### config.mk
export PLATFORM = asap7
export DESIGN_NAME = dus_stream_core
export DESIGN_NICKNAME = d
export VERILOG_FILES = /design/src/rtl/dus_pkg.sv /design/src/rtl/dus_addr_gen.sv /design/src/rtl/dus_stream_core.sv
export SDC_FILE = /design/constraint.sdc
export NUM_CORES = 1
export LEC_CHECK = 0
export ABC_AREA = 1
export BUFFER_PORTS_ARGS = -buffer_cell BUFx2_ASAP7_75t_R
export CORE_AREA = 3 3 11.2 11.4
export CORNER = TC
export CTS_CLUSTER_DIAMETER = 25
export DETAILED_ROUTE_END_ITERATION = 10
export DIE_AREA = 0 0 14.2 14.4
export GPL_TIMING_DRIVEN = 0
export MAX_ROUTING_LAYER = M5
export PLACE_DENSITY = 0.89
export SLEW_MARGIN = 20
export SYNTH_ARGS = -nofsm -noshare
export SYNTH_HDL_FRONTEND = slang
export SYNTH_HIERARCHICAL = 1
export SYNTH_MINIMUM_KEEP_SIZE = 0
export SYNTH_SLANG_ARGS = --single-unit
### constraint.sdc
# times in ps, capacitances in fF
create_clock -name clk -period 586 [get_ports clk]
set_input_delay 117.2 -clock clk [delete_from_list [all_inputs] [get_ports clk]]
set_output_delay 117.2 -clock clk [all_outputs]
set_load 10 [all_outputs]
### src/rtl/dus_pkg.sv
// dus_pkg: state type, geometry helpers and configuration check shared by the downsampler core.
package dus_pkg;

    typedef enum logic [1:0] {IDLE, RUN, DRAIN, DONE} dus_state_e;

    function automatic int dus_oh(input int h, input int f);
        return h / f;
    endfunction

    function automatic int dus_ow(input int w, input int f);
        return w / f;
    endfunction

    function automatic int dus_n(input int h, input int w, input int f);
        return (h / f) * (w / f);
    endfunction

    function automatic int dus_s(input int f, input bit avg);
        return avg ? f * f : 1;
    endfunction

    function automatic int dus_shift(input int f, input bit avg);
        return avg ? 2 * $clog2(f) : 0;
    endfunction

    function automatic int dus_cw(input int n);
        return n > 1 ? $clog2(n) : 1;
    endfunction

    function automatic bit dus_cfg_ok(input int h, input int w, input int f);
        return f >= 1 && (f & (f - 1)) == 0 && h % f == 0 && w % f == 0;
    endfunction

endpackage

### src/rtl/dus_addr_gen.sv
// dus_addr_gen: nested oy/ox/dy/dx read counters producing img/dus addresses incrementally.
module dus_addr_gen
    import dus_pkg::*;
#(
    parameter int IMG_H  = 32,
    parameter int IMG_W  = 32,
    parameter int FACTOR = 2,
    parameter int SUB    = 1,
    parameter int IMG_AW = 10,
    parameter int DUS_AW = 8
) (
    input  logic              clk,
    input  logic              rst,
    input  logic              adv_i,
    output logic [IMG_AW-1:0] img_addr_o,
    output logic [DUS_AW-1:0] dus_addr_o,
    output logic              first_o,
    output logic              last_o,
    output logic              end_o
);

    localparam int OH = dus_oh(IMG_H, FACTOR);
    localparam int OW = dus_ow(IMG_W, FACTOR);
    localparam int DW = dus_cw(SUB);
    localparam int XW = dus_cw(OW);
    localparam int YW = dus_cw(OH);
    // Address deltas for each counter wrap; negative steps rely on modulo-2^IMG_AW wrap.
    localparam logic [IMG_AW-1:0] STEP_DY = IMG_AW'(IMG_W - (SUB - 1));
    localparam logic [IMG_AW-1:0] STEP_OX = IMG_AW'(FACTOR - (SUB - 1) * (IMG_W + 1));
    localparam logic [IMG_AW-1:0] STEP_OY = IMG_AW'((FACTOR - SUB) * IMG_W + FACTOR - SUB + 1);

    logic [DW-1:0]     dx_q, dy_q;
    logic [XW-1:0]     ox_q;
    logic [YW-1:0]     oy_q;
    logic [IMG_AW-1:0] img_q;
    logic [DUS_AW-1:0] dus_q;
    logic              dx_end, dy_end, ox_end, oy_end;

    assign dx_end     = dx_q == DW'(SUB - 1);
    assign dy_end     = dy_q == DW'(SUB - 1);
    assign ox_end     = ox_q == XW'(OW - 1);
    assign oy_end     = oy_q == YW'(OH - 1);
    assign first_o    = dx_q == '0 && dy_q == '0;
    assign last_o     = dx_end && dy_end;
    assign end_o      = last_o && ox_end && oy_end;
    assign img_addr_o = img_q;
    assign dus_addr_o = dus_q;

    always_ff @(posedge clk) begin
        if (rst) begin
            dx_q  <= '0;
            dy_q  <= '0;
            ox_q  <= '0;
            oy_q  <= '0;
            img_q <= '0;
            dus_q <= '0;
        end else if (adv_i) begin
            dx_q  <= dx_end ? '0 : dx_q + DW'(1);
            dy_q  <= !dx_end ? dy_q : dy_end ? '0 : dy_q + DW'(1);
            ox_q  <= !last_o ? ox_q : ox_end ? '0 : ox_q + XW'(1);
            oy_q  <= !(last_o && ox_end) ? oy_q : oy_end ? '0 : oy_q + YW'(1);
            dus_q <= !last_o ? dus_q : end_o ? '0 : dus_q + DUS_AW'(1);
            img_q <= end_o ? '0 : !dx_end ? img_q + IMG_AW'(1) : !dy_end ? img_q + STEP_DY :
                     !ox_end ? img_q + STEP_OX : img_q + STEP_OY;
        end
    end

endmodule

### src/rtl/dus_stream_core.sv
// dus_stream_core: ap_ctrl_hs image downsampler, one img read per cycle, decimation by default.
// Define DUS_STREAM_AVG_EN to replace decimation with a truncating FACTOR x FACTOR box average.
module dus_stream_core
    import dus_pkg::*;
#(
    parameter int DATA_W = 32,
    parameter int IMG_H  = 32,
    parameter int IMG_W  = 32,
    parameter int FACTOR = 2,
    parameter int IMG_AW = $clog2(IMG_H * IMG_W),
    parameter int DUS_AW = $clog2((IMG_H / FACTOR) * (IMG_W / FACTOR))
) (
    input  logic              clk,
    input  logic              rst,
    input  logic              ap_start,
    output logic              ap_done,
    output logic              ap_ready,
    output logic              ap_idle,
    output logic              img_ce0,
    output logic              img_we0,
    output logic [IMG_AW-1:0] img_address0,
    output logic [DATA_W-1:0] img_d0,
    input  logic [DATA_W-1:0] img_q0,
    output logic              dus_ce0,
    output logic              dus_we0,
    output logic [DUS_AW-1:0] dus_address0,
    output logic [DATA_W-1:0] dus_d0,
    input  logic [DATA_W-1:0] dus_q0
);

`ifdef DUS_STREAM_AVG_EN
    localparam bit AVG = 1'b1;
`else
    localparam bit AVG = 1'b0;
`endif
    localparam int SUB = AVG ? FACTOR : 1;
    localparam int SH  = dus_shift(FACTOR, AVG);

    if (!dus_cfg_ok(IMG_H, IMG_W, FACTOR)) begin : g_bad_cfg
        $fatal(1, "dus_stream_core: FACTOR must be a power of two dividing IMG_H and IMG_W");
    end

    dus_state_e        state_q, state_d;
    logic              rd, first, last, fin, wr;
    logic              vld_q, first_q, last_q;
    logic [DUS_AW-1:0] dus_addr, dus_addr_q;
    logic [DATA_W-1:0] dus_d;

    dus_addr_gen #(
        .IMG_H (IMG_H),
        .IMG_W (IMG_W),
        .FACTOR(FACTOR),
        .SUB   (SUB),
        .IMG_AW(IMG_AW),
        .DUS_AW(DUS_AW)
    ) u_addr (
        .clk       (clk),
        .rst       (rst),
        .adv_i     (rd),
        .img_addr_o(img_address0),
        .dus_addr_o(dus_addr),
        .first_o   (first),
        .last_o    (last),
        .end_o     (fin)
    );

    always_comb begin
        state_d = state_q;
        case (state_q)
            IDLE:    state_d = ap_start ? RUN : IDLE;
            RUN:     state_d = fin ? DRAIN : RUN;
            DRAIN:   state_d = DONE;
            default: state_d = IDLE;
        endcase
    end

    // Read-side flags delayed one cycle to line up with img_q0.
    always_ff @(posedge clk) begin
        if (rst) begin
            state_q    <= IDLE;
            vld_q      <= 1'b0;
            first_q    <= 1'b0;
            last_q     <= 1'b0;
            dus_addr_q <= '0;
        end else begin
            state_q    <= state_d;
            vld_q      <= rd;
            first_q    <= first;
            last_q     <= last;
            dus_addr_q <= dus_addr;
        end
    end

    assign rd           = state_q == RUN;
    assign wr           = vld_q && last_q;
    assign ap_idle      = state_q == IDLE;
    assign ap_done      = state_q == DONE;
    assign ap_ready     = ap_done;
    assign img_ce0      = rd;
    assign img_we0      = 1'b0;
    assign img_d0       = '0;
    assign dus_ce0      = wr;
    assign dus_we0      = wr;
    assign dus_address0 = wr ? dus_addr_q : '0;
    assign dus_d0       = wr ? dus_d : '0;

`ifdef DUS_STREAM_AVG_EN
    localparam int AW = DATA_W + SH;
    logic [AW-1:0] acc_q, sum;
    logic          unused_w;

    // The block's first sample restarts the sum rather than adding to the previous block.
    assign sum      = (first_q ? '0 : acc_q) + AW'(img_q0);
    assign dus_d    = DATA_W'(sum >> SH);
    assign unused_w = ^dus_q0;

    always_ff @(posedge clk) begin
        if (rst) acc_q <= '0;
        else if (vld_q) acc_q <= sum;
    end
`else
    logic unused_w;

    assign dus_d    = img_q0;
    assign unused_w = ^{dus_q0, first_q};
`endif

endmodule

-- Yosys cells after proc, flatten, opt, wreduce, memory -nomap -nowiden
Cells that the tools add are included.
- add/sub/neg operators: 9
- equality and inequality tests: 5
- muxes and demuxes: 14
- bitwise operators: 2
- reductions and logical operators: 8
- operator list (operator ; count):
    10-bit 2-to-1 mux ; 4
    32-bit 2-to-1 mux ; 1
    10-bit by 6-bit adder with 10-bit output (second input constant) ; 2
    8-bit 2-to-1 mux ; 2
    10-bit by 1-bit adder with 10-bit output (second input constant) ; 1
    10-bit by 2-bit adder with 10-bit output (second input constant) ; 1
    4-bit by 1-bit adder with 4-bit output (second input constant) ; 2
    8-bit by 1-bit adder with 8-bit output (second input constant) ; 1
    4-bit equality test (second input constant) ; 2
    4-bit 2-to-1 mux ; 2
    2-bit case mux with 3 select lines ; 1
    2-bit AND reduction ; 3
    2-bit equality test (second input constant) ; 2
    1-bit logical AND ; 4
    1-bit 2-to-1 mux ; 3
    1-bit adder (second input constant) ; 2
    2-bit by 1-bit equality test with 1-bit output (second input constant) ; 1
    2-bit logical NOT ; 1
    2-bit 2-to-1 mux ; 1
    1-bit NOT ; 2
- register bits after elaboration: 40
- input port bits: 67
- output and inout port bits: 89
- word-level logic and storage cells: 48

-- Logic depth before layout (Yosys ltp)
Gate-level depths: netlist (run 1).
- depth after elaboration: 6
- depth in mapped cells: 11

-- Cells and area by module
Netlist (run 1), hierarchy kept.
- by module, submodules not included (module ; instances ; cells an instance ; area an instance (µm²) ; seq. area each (µm²)):
    dus_addr_gen ; 1 ; 146 ; 18.181 ; 7.290
    dus_stream_core ; 1 ; 127 ; 12.860 ; 3.499

-- Least setup slack after synthesis (run 1)
No wires, ideal clock.
- path type: flip-flop to flip-flop
- start: register state_q[1]
- end: register u_addr.oy_q[3]
- setup time: 17.6 ps
- arrival: 313.3 ps
- data required time: 568.4 ps
- slack: 255.2 ps
- stages on the path, launching flop included: 11
- buffers on the path: 2
- period minus slack after synthesis: 330.8 ps
- cells stage by stage: DFFHQNx1 > BUFx4f > INVx1 > NOR2x1 > BUFx3 > INVx2 > NOR2x1 > NAND2x1 > NOR2x1 > AND3x1 > OA21x2
- cells in the longest elaborated chain, start to end: 2
- RTL lines (what ; line ; RTL):
    start, declared ; dus_stream_core.sv:43 ; dus_state_e state_q, state_d;
    start signal, assigned ; dus_stream_core.sv:86 ; state_q <= state_d;
    2-bit by 1-bit equality test with 1-bit output ; dus_stream_core.sv:94 ; assign rd = state_q == RUN;
    named net img_ce0 ; dus_stream_core.sv:19 ; output logic img_ce0,
    2-bit AND reduction (no source line) ; n/a ;
    end signal, assigned ; dus_addr_gen.sv:61 ; oy_q <= !(last_o && ox_end) ? oy_q : oy_end ? '0 : oy_q + YW'(1);
    end, declared ; dus_addr_gen.sv:34 ; logic [YW-1:0] oy_q;
The timed path passes the listed nets, and every way through them passes these cells.
A chain may end at the register's enable or synchronous reset.

-- Worst setup path in the final report (run 1)
- start: register vld_q
- end: output dus_d0[15]
- cells in the longest elaborated chain, start to end: 2
- RTL lines (what ; line ; RTL):
    start, declared ; dus_stream_core.sv:45 ; logic vld_q, first_q, last_q;
    start signal, assigned ; dus_stream_core.sv:87 ; vld_q <= rd;
    1-bit logical AND ; dus_stream_core.sv:95 ; assign wr = vld_q && last_q;
    32-bit 2-to-1 mux ; dus_stream_core.sv:105 ; assign dus_d0 = wr ? dus_d : '0;
    end, declared ; dus_stream_core.sv:27 ; output logic [DATA_W-1:0] dus_d0,
No other way between the ends.

==> implementation parameters, run 1 <==
Parameter                              Value

Clock network
  H-tree depth    2
  Hold bufs inserted after CTS    0
  TritonCTS Buffers    5
  Number of cells upsized or downsized after cts    0
  Clock latency reported for the late side of the worst-skew pair    54 ps
  Clock tree from TritonCTS    done
  Number of sinks handled by clock tree synthesis    37
  Root Driver    BUFx2_ASAP7_75t_R
  Largest buffer count on any clock path    2
  Post-CTS Setup Repair Bufs    0
  Clock input transition at the sequential cells of the worst setup and hold paths    35 ps

Die
  Initial standard-cell utilization of the core    0.469
  Overall die area    204 sq um
  Die Y    14.4 um
  Die width    14.2 um
  Cell row count    30
  Number of ports placed on the die boundary    156
  Core region area    66.0 sq um

Logic synthesis
  Area of the mapped netlist    31.0 sq um
  Yosys synthesis warning count    33
  Mean cell area of the mapped netlist    0.114 sq um
  Count of mapped cells out of synthesis    272

Timing
  Final critical-path required period    347 ps
  Number of hold-slack violations in the final timing report    0
  Slew margin rel.    0.757
  Maximum achievable frequency    2.89 GHz
  Number of max-slew violations in the final report    0
  Final worst-path cycle share    0.591
  Endpoints failing setup    0
  Largest clock skew in the final design    5.68 ps
  Unrepaired setup endpoints after global routing    false
  Worst-margin pin slew    77.8 ps
  Total Negative Setup Slacks    0 ps

Layout
  Layout fillers    351
  Final std cell area, no fill    41.2 sq um
  # diodes    0
  Area overhead of the layout relative to synthesis    33.1%
  Net count, final    468
  Share of layout cells above drive strength 1    0.546

GRT
  Overflow left after global routing    0
  Global Route Usage Sum    0.0618
  Via count of the first global-routing pass    2123
  First-pass GRT wire length    1200 um
  Maximum number of pins on one net before global-route repair    12

Pwr
  Leakage component of the power    42.9 nW
  Pwr Density    3890 nW/um^2
  Peak supply drop    1030 uV

Job
  Max cap viols    0

Place
  Placed standard-cell area    40.6 sq um
  Port bufs    89
  Detail Placement HPWL    771 um
  Placer Congestion    0.538

Run status
  Run status    finished clean

Worst hold path
  Type of the worst min-delay path    register to register

Route
  Detail-routed net length per standard cell    1.84 um
  Remaining DRCs    0
  Number of DRC markers after the initial detailed-route iteration    22
  Total via count in the routed design    2265
  First-pass iteration count of the detailed router    4
  Count of antenna-violating nets left after detailed routing    0
  Average via count per standard cell    4.91
  Routed WL    849 um

Critical path
  Setup Crit Path Kind    register to primary output
  Maximum net fanout on the critical path    10
  Crit path launch type    register
  Worst path arrival time    229 ps
  Required time at the worst-slack endpoint    469 ps
  Endpoint type of the worst setup path    primary output
==> power breakdown <==
part	internal (W)	switching [W]	total, W
combinational	0.0000130	0.0000304	0.0000434
clock	0.0000141	0.0000249	0.0000390
sequential	0.0000764	0.00000142	0.0000778
==> registers in the layout, summed over array words and instances, names as in the netlist <==
name	count
state_q	2
u_addr/img_addr_o	9
u_addr/ox_q	4
u_addr/dus_addr_o	8
vld_q	1
u_addr/oy_q	4
last_q	1
dus_addr_q	8
==> cell usage in the layout, fill, tap and decap left out, types with 2 or more instances in the layout <==
| cell type | instances |
|---|---|
| AO21x1_ASAP7_75t_R | 2 |
| TIELOx1_ASAP7_75t_R | 34 |
| OR3x1_ASAP7_75t_R | 3 |
| INVx1_ASAP7_75t_R | 38 |
| DFFHQNx1_ASAP7_75t_R | 37 |
| OAI21x1_ASAP7_75t_R | 4 |
| OA21x2_ASAP7_75t_R | 5 |
| AND3x1_ASAP7_75t_R | 13 |
| BUFx3_ASAP7_75t_R | 5 |
| AND2x2_ASAP7_75t_R | 52 |
| NOR2x1_ASAP7_75t_R | 13 |
| AOI21x1_ASAP7_75t_R | 2 |
| INVx2_ASAP7_75t_R | 4 |
| BUFx6f_ASAP7_75t_R | 2 |
| OR4x1_ASAP7_75t_R | 2 |
| NAND3x1_ASAP7_75t_R | 3 |
| NOR2x2_ASAP7_75t_R | 2 |
| NAND2x1_ASAP7_75t_R | 27 |
| BUFx2_ASAP7_75t_R | 133 |
| BUFx4f_ASAP7_75t_R | 3 |
| AND3x4_ASAP7_75t_R | 7 |
==> cell type report <==
class / count / area, sq um / area share
plain buffers: 47 / 3.73 / 0.0905
clock buffers: 7 / 0.554 / 0.0134
clock inverters: 1 / 0.0729 / 0.00177
inverters: 42 / 1.90 / 0.0460
multi-input cells: 143 / 14.4 / 0.350
flip-flops and latches: 37 / 10.8 / 0.262
well taps: 60 / 1.75 / 0.0424
tie cells: 35 / 1.53 / 0.0371
repair buffers: 89 / 6.49 / 0.157
==> stage by stage <==
| step | setup slack [ps] | std cells | total power (W) | utilization | hold slack (ps) |
|---|---|---|---|---|---|
| after floorplan | 255 | 304 | 0.000117 | - | 54.4 |
| after global placement | 278 | 453 | 0.000124 | 0.615 | 57.3 |
| after detailed placement | 276 | 453 | 0.000124 | 0.615 | 57.1 |
| after CTS | 237 | 461 | 0.000160 | 0.624 | 57.3 |
| after global routing | 229 | 461 | 0.000165 | 0.624 | 60.0 |
| final | 239 | 461 | 0.000160 | 0.624 | 57.1 |
==> layer usage <==
metal,wire [um],part of all wire,track usage,up-vias
M1,-,-,-,991
M2,351,0.41,0.107,1083
M3,306,0.36,0.0789,149
M4,149,0.18,0.0315,42
M5,41,0.048,0.0174,0
M6,0,0,-,0
M7,0,0,-,-
==> critical path, stage by stage, from the launching register on <==
cell	delay (ps)
DFFHQNx1_ASAP7_75t_R	64
NOR2x2_ASAP7_75t_R	21
BUFx3_ASAP7_75t_R	29
AND2x2_ASAP7_75t_R	23
BUFx2_ASAP7_75t_R	37
==> worst paths after layout <==
kind | from | endpoint | slack (ps) | cells after the start
max | vld_q | dus_d0[15] | 239 | 4
min | u_addr/oy_q[1] | u_addr/oy_q[1] | 57 | 1
max reg2reg | u_addr/ox_q[0] | u_addr/img_addr_o[9] | 274 | 9
min reg2reg | u_addr/oy_q[1] | u_addr/oy_q[1] | 57 | 1
(Power assumes the default switching activity.)
==> run 2: changes to the inputs <==
--- a/config.mk
+++ b/config.mk
@@ -7,14 +7,14 @@
 export LEC_CHECK = 0
 export ABC_AREA = 1
 export BUFFER_PORTS_ARGS = -buffer_cell BUFx2_ASAP7_75t_R
-export CORE_AREA = 3 3 11.2 11.4
+export CORE_AREA = 3 3 12 12.2
 export CORNER = TC
 export CTS_CLUSTER_DIAMETER = 25
 export DETAILED_ROUTE_END_ITERATION = 10
-export DIE_AREA = 0 0 14.2 14.4
+export DIE_AREA = 0 0 15 15.2
 export GPL_TIMING_DRIVEN = 0
 export MAX_ROUTING_LAYER = M5
-export PLACE_DENSITY = 0.89
+export PLACE_DENSITY = 0.8
 export SLEW_MARGIN = 20
 export SYNTH_ARGS = -nofsm -noshare
 export SYNTH_HDL_FRONTEND = slang
==> constraint.sdc (replaced) <==
# times in ps, capacitances in fF
create_clock -name clk -period 310 [get_ports clk]
set_input_delay 62 -clock clk [delete_from_list [all_inputs] [get_ports clk]]
set_output_delay 62 -clock clk [all_outputs]
set_load 10 [all_outputs]
==> run 2 against run 1 <==
Net effect:
- sequential power grew 89%
- cell area grew 1.2%
- via count shrank 0.97%
- utilization shrank 10 points
- count of clock-buffer cells in the layout grew 1
- critical path type is now register to register
==> implementation parameters, run 2 (synthesized netlist as in run 1, its figures left out) <==
Parameter                              Value

Run status
  Run status    finished clean

Layout
  Leading cell type in the layout, fill and taps excluded    BUFx2_ASAP7_75t_R
  Number of flip-flops in the largest register    9 (unchanged)
  Area occupied by registers    10.8 sq um (unchanged)
  Final cell count without fillers    470 (+2.0%)
  Most used cells in the layout excluding fill and tap cells    BUFx2_ASAP7_75t_R (135), AND2x2_ASAP7_75t_R (52), DFFHQNx1_ASAP7_75t_R (37)
  # diodes    0 (unchanged)
  Share of layout cells above drive strength 1    0.559 (+0.0133)
  Area overhead of the layout relative to synthesis    34.7%
  Final std cell area, no fill    41.7 sq um (+1.2%)
  Layout fillers    394 (+12%)
  Multi-input gate area in the final layout    14.5 sq um (+0.40%)
  Net count, final    471 (+0.64%)

Clock network
  Clock latency reported for the late side of the worst-skew pair    52 ps (-3 ps)
  TritonCTS Buffers    5 (unchanged)
  H-tree depth    2 (unchanged)
  Number of sinks handled by clock tree synthesis    37 (unchanged)
  Clock tree from TritonCTS    done
  Clock input transition at the sequential cells of the worst setup and hold paths    32 ps (-2 ps)
  Root Driver    BUFx2_ASAP7_75t_R
  Hold bufs inserted after CTS    0 (unchanged)
  Largest buffer count on any clock path    2 (unchanged)

Job
  Max cap viols    0 (unchanged)

Critical path
  Setup Crit Path Kind    register to register
  Endpoint type of the worst setup path    register
  Crit path launch type    register
  Required time at the worst-slack endpoint    351 ps (-118 ps)
  Worst path arrival time    341 ps (+111 ps)
  Maximum net fanout on the critical path    3 (-7)

Route
  Total via count in the routed design    2243 (-0.97%)
  First-pass iteration count of the detailed router    4 (unchanged)
  Number of DRC markers after the initial detailed-route iteration    37 (+68%)
  Detail-routed net length per standard cell    1.74 um (-5.3%)
  Count of antenna-violating nets left after detailed routing    0 (unchanged)
  Routed WL    820 um (-3.4%)
  Average via count per standard cell    4.77 (-2.9%)
  Remaining DRCs    0 (unchanged)

Timing
  Final critical-path setup slack    9.98 ps (-229 ps)
  Slew margin rel.    0.761 (+0.00420)
  Endpoints failing setup    0 (unchanged)
  Worst Hold Slack    29.1 ps (-28.0 ps)
  Largest clock skew in the final design    4.27 ps (-1.41 ps)
  Final worst-path cycle share    0.968
  Number of max-slew violations in the final report    0 (unchanged)
  Worst-margin pin slew    76.4 ps (-1.34 ps)
  Number of hold-slack violations in the final timing report    0 (unchanged)
  Final critical-path required period    300 ps
  Maximum achievable frequency    3.33 GHz

Die
  Core region area    79.9 sq um (+21%)
  Die width    15 um (+5.6%)
  Number of ports placed on the die boundary    156 (unchanged)
  Overall die area    228 sq um (+12%)
  Initial standard-cell utilization of the core    0.388 (-0.0811)
  Cell row count    33 (+10%)
  Die Y    15.2 um (+5.6%)

Place
  Detail Placement HPWL    741 um (-4.0%)
  Port bufs    89 (unchanged)
  Placed instance count    459 (+1.3%)
  Placed standard-cell area    40.9 sq um (+0.65%)
  Dpl ws    0.208 ps (-276 ps)
  Placer Congestion    0.518 (-3.7%)

GRT
  Via count of the first global-routing pass    2187 (+3.0%)
  Maximum number of pins on one net before global-route repair    12 (unchanged)
  First-pass GRT wire length    1210 um (+1.0%)
  Overflow left after global routing    0 (unchanged)
  Global Route Usage Sum    0.0553 (-0.00649)

Pwr
  Leakage component of the power    43.6 nW (+1.6%)
  Switching share of power    0.346 (-0.00797)
  Sequential fraction of design power    0.492 (+0.006)
  Peak supply drop    1710 uV (+66%)
  Switching power summed over all nets    0.000103 W (+82%)
  Share of power burned in the clock network    0.232 (-0.011)
  Internal power component    0.000195 W (+89%)
  Pwr Density    7160 nW/um^2 (+84%)
  Logic gate share of total power    0.276 (+0.005)
  Overall Power    0.000299 W (+86%)

Worst hold path
  Type of the worst min-delay path    input pin to register
run 2: cell types whose count changed in the layout (fill, tap and decap cells not counted), sizes merged:
cell,change
BUF,+4
INV,-1
run 2: repair_timing:
| item | CTS | global route |
|---|---|---|
| setup buffers | 0 | 3 |
| endpoints found under the setup margin | 1 | 2 |
| resized for setup | 0 | 1 |
| pin swaps | 1 | 3 |
run 2: path summary, 6_finish.rpt:
kind,start,to,slack [ps],cells after the start
setup / recovery,u_addr/ox_q[0],u_addr/img_addr_o[9],10,9
setup reg to reg,u_addr/ox_q[0],u_addr/img_addr_o[9],10,9
hold / removal,ap_start,state_q[0],29,3
hold reg to reg,u_addr/oy_q[1],u_addr/oy_q[1],57,1
run 2: area by class of cell:
type | instances | share of cell area
Multi-Input combinational cell | 143 | 0.347
Sequential cell | 37 | 0.259
Timing Repair Buffer | 92 | 0.162
Buffer | 47 | 0.0894
Inverter | 42 | 0.0465
Tap cell | 66 | 0.0461
Tie cell | 35 | 0.0367
Clock buffer | 8 | 0.0140
run 2: power by group through the flow:
stage / logic (W) / clock network, W / registers, W
after global routing: 0.0000859 / 0.0000758 / 0.000147
final: 0.0000823 / 0.0000694 / 0.000147
after detailed placement: 0.0000812 / 0 / 0.000153
after CTS: 0.0000813 / 0.0000707 / 0.000147
after floorplan: 0.0000678 / 0 / 0.000153
after global placement: 0.0000809 / 0 / 0.000153
run 2: per-stage QoR:
step           setup TNS [ps]   util
5_1_grt                -0.711  0.522
4_1_cts                     0  0.519
3_3_place_gp                0  0.512
2_1_floorplan               0      -
6_report                    0  0.522
3_5_place_dp                0  0.512
run 2: per-layer routing:
layer | vias up | global-route usage | wire length, um | share of wire
M1 | 997 | - | - | -
M2 | 1055 | 0.0985 | 362 | 0.44
M3 | 144 | 0.0653 | 278 | 0.34
M4 | 47 | 0.0318 | 125 | 0.15
M5 | 0 | 0.0151 | 53 | 0.065
M6 | 0 | - | 0 | 0
M7 | - | - | 0 | 0
run 2: critical path, stage by stage (launching register included):
cell and delay, ps:
DFFHQNx1_ASAP7_75t_R 62, INVx2_ASAP7_75t_R 14, NAND2x1_ASAP7_75t_R 13, OR3x2_ASAP7_75t_R 41, INVx2_ASAP7_75t_R 12, FAx1_ASAP7_75t_R 29, OR4x1_ASAP7_75t_R 54, NOR2x1_ASAP7_75t_R 19
XOR2x2_ASAP7_75t_R 24, AND2x2_ASAP7_75t_R 19
==> run 3: changes to the inputs <==
--- a/config.mk
+++ b/config.mk
@@ -7,11 +7,13 @@
 export LEC_CHECK = 0
 export ABC_AREA = 1
 export BUFFER_PORTS_ARGS = -buffer_cell BUFx2_ASAP7_75t_R
-export CORE_AREA = 3 3 12 12.2
+export CELL_PAD_IN_SITES_DETAIL_PLACEMENT = 1
+export CELL_PAD_IN_SITES_GLOBAL_PLACEMENT = 1
+export CORE_AREA = 3 3 13.7 13.9
 export CORNER = TC
 export CTS_CLUSTER_DIAMETER = 25
 export DETAILED_ROUTE_END_ITERATION = 10
-export DIE_AREA = 0 0 15 15.2
+export DIE_AREA = 0 0 16.7 16.9
 export GPL_TIMING_DRIVEN = 0
 export MAX_ROUTING_LAYER = M5
 export PLACE_DENSITY = 0.8
==> run 3 against run 2 <==
Net effect:
- non-clock buffer count shrank 1
- first-iteration DRC count grew 5.4%
- sequential share of layout area decreased by 0.34 points
- critical endpoint unchanged
==> implementation parameters, run 3 (synthesized netlist as in run 1, its figures left out) <==
Parameter                              Value

Run status
  Run status    finished clean

Clock network
  Clock latency reported for the late side of the worst-skew pair    56 ps (+5 ps)
  TritonCTS Buffers    5 (unchanged)
  H-tree depth    2 (unchanged)
  Clock input transition at the sequential cells of the worst setup and hold paths    23 ps (-10 ps)
  Largest buffer count on any clock path    2 (unchanged)
  Root Driver    BUFx4_ASAP7_75t_R
  Hold bufs inserted after CTS    0 (unchanged)
  Number of sinks handled by clock tree synthesis    37 (unchanged)
  Clock tree from TritonCTS    done

Critical path
  Setup Crit Path Kind    register to register
  R2r endpoint    u_addr/img_addr_o[9]
  Slack of the worst reg-to-reg path    11 ps (about the same)
  Required time at the worst-slack endpoint    357 ps (+6 ps)
  R2r startpoint    u_addr/ox_q[0]
  Worst path arrival time    346 ps (+5 ps)
  Maximum net fanout on the critical path    3 (unchanged)
  Endpoint type of the worst setup path    register
  Worst reg2reg path depth    9 (unchanged)
  Crit path launch type    register

Route
  Routed WL    928 um (+13%)
  Count of antenna-violating nets left after detailed routing    0 (unchanged)
  First-pass iteration count of the detailed router    2 (-2)
  Number of DRC markers after the initial detailed-route iteration    39 (+5.4%)
  Detail-routed net length per standard cell    1.93 um (+11%)
  Average via count per standard cell    4.84 (+1.4%)
  Remaining DRCs    0 (unchanged)
  Total via count in the routed design    2328 (+3.8%)

GRT
  Global Route Usage Sum    0.0503 (-0.00494)
  Maximum number of pins on one net before global-route repair    13 (+1)
  Overflow left after global routing    0 (unchanged)
  First-pass GRT wire length    1370 um (+13%)
  Via count of the first global-routing pass    2442 (+12%)

Timing
  Maximum achievable frequency    3.34 GHz (+0.21%)
  Endpoints failing setup    0 (unchanged)
  Number of max-slew violations in the final report    0 (unchanged)
  Slew margin rel.    0.749 (-0.0122)
  Largest clock skew in the final design    3.89 ps (-0.384 ps)
  Worst-margin pin slew    80.3 ps (+3.90 ps)
  Unrepaired setup endpoints after global routing    false
  Final worst-path cycle share    0.966 (-0.00203)
  Worst Hold Slack    27.8 ps (-1.31 ps)
  Number of hold-slack violations in the final timing report    0 (unchanged)
  Final critical-path required period    299 ps (-0.631 ps)

Worst hold path
  Min-Delay Path Depth    3 (unchanged)
  Worst Hold Launch    ap_start
  Hold Crit Endpoint    state_q[0]
  Type of the worst min-delay path    input pin to register

Die
  Core region area    112 sq um (+40%)
  Die Y    16.9 um (+11%)
  Cell row count    39 (+18%)
  Overall die area    282 sq um (+24%)
  Number of ports placed on the die boundary    156 (unchanged)
  Initial standard-cell utilization of the core    0.276 (-0.111)
  Die width    16.7 um (+11%)

Layout
  Layout fillers    745 (+89%)
  Leading cell type in the layout, fill and taps excluded    BUFx2_ASAP7_75t_R
  Area overhead of the layout relative to synthesis    36.5%
  Multi-input gate area in the final layout    14.5 sq um (unchanged)
  Net count, final    470 (-0.21%)
  # diodes    0 (unchanged)
  Share of layout cells above drive strength 1    0.558 (-0.00109)
  Final standard cell utilization of the core    0.377 (-0.145)
  Number of flip-flops in the largest register    9 (unchanged)
  Final std cell area, no fill    42.3 sq um (+1.3%)
  Most used cells in the layout excluding fill and tap cells    BUFx2_ASAP7_75t_R (127), AND2x2_ASAP7_75t_R (52), DFFHQNx1_ASAP7_75t_R (37)
  Area occupied by registers    10.8 sq um (unchanged)

Job
  Max cap viols    0 (unchanged)

Place
  Port bufs    89 (unchanged)
  Placer Congestion    0.505 (-2.6%)
  Placed standard-cell area    41.2 sq um (+0.86%)
  Detail Placement HPWL    842 um (+14%)

Pwr
  Leakage component of the power    44.0 nW (+0.95%)
  Pwr Density    7660 nW/um^2 (+7.0%)
  Peak supply drop    2720 uV (+59%)
run 3: per-stage QoR:
step	setup TNS, ps	setup slack (ps)	power (W)	cells
2_1_floorplan	0	1.51	0.000221	304
3_3_place_gp	0	0.0180	0.000234	471
3_5_place_dp	-2.77	-2.77	0.000235	471
4_1_cts	0	0.242	0.000325	479
5_1_grt	0	2.12	0.000333	481
6_report	0	10.6	0.000324	481
run 3: layout make-up:
cell class | count | area share
multi-input combinational | 143 | 0.342
sequential | 37 | 0.255
timing repair buffer | 91 | 0.158
buffer | 47 | 0.0883
tap | 78 | 0.0538
inverter | 42 | 0.0462
tie | 35 | 0.0362
clock buffer | 6 | 0.0169
clock inverter | 2 | 0.00345
run 3: worst max-delay path by stage:
stage,start,to,slack (ps)
after floorplan,state_q[1],u_addr/oy_q[3],2
after global placement,u_addr/ox_q[0],u_addr/img_addr_o[9],0.02
after detailed placement,u_addr/ox_q[0],u_addr/img_addr_o[9],-3
after CTS,u_addr/ox_q[0],u_addr/img_addr_o[9],0.2
after global routing,u_addr/ox_q[0],u_addr/img_addr_o[9],2
final,u_addr/ox_q[0],u_addr/img_addr_o[9],11
run 3: where the power goes:
group / switching (W) / internal (W) / leakage, nW / total [W]
Clock: 0.0000489 / 0.0000453 / 1.06 / 0.0000942
Combinational: 0.0000576 / 0.0000248 / 34.8 / 0.0000824
Sequential: 0.00000265 / 0.000145 / 8.15 / 0.000147
Total: 0.000109 / 0.000215 / 44.0 / 0.000324
run 3: layer usage:
| metal | track usage | vias to the layer above | routed length (um) |
|---|---|---|---|
| M6 | - | 0 | 0 |
| M1 | - | 995 | - |
| M3 | 0.0695 | 148 | 365 |
| M5 | 0.0136 | 0 | 66 |
| M2 | 0.0824 | 1130 | 377 |
| M4 | 0.0242 | 55 | 119 |
| M7 | - | - | 0 |
run 3: timing repair:
action | in CTS | in global routing
endpoints found under the setup margin | 1 | 3
pin swaps | 1 | 3
setup buffers | 0 | 2
resized for setup | 0 | 2
run 3: worst max-delay path, stage by stage (launching register included):
cell and delay [ps]:
DFFHQNx1_ASAP7_75t_R 60, INVx2_ASAP7_75t_R 16, NAND2x1_ASAP7_75t_R 14, OR3x2_ASAP7_75t_R 42
INVx2_ASAP7_75t_R 12, FAx1_ASAP7_75t_R 30, OR4x1_ASAP7_75t_R 54, NOR2x1_ASAP7_75t_R 19
XOR2x2_ASAP7_75t_R 24, AND2x2_ASAP7_75t_R 19
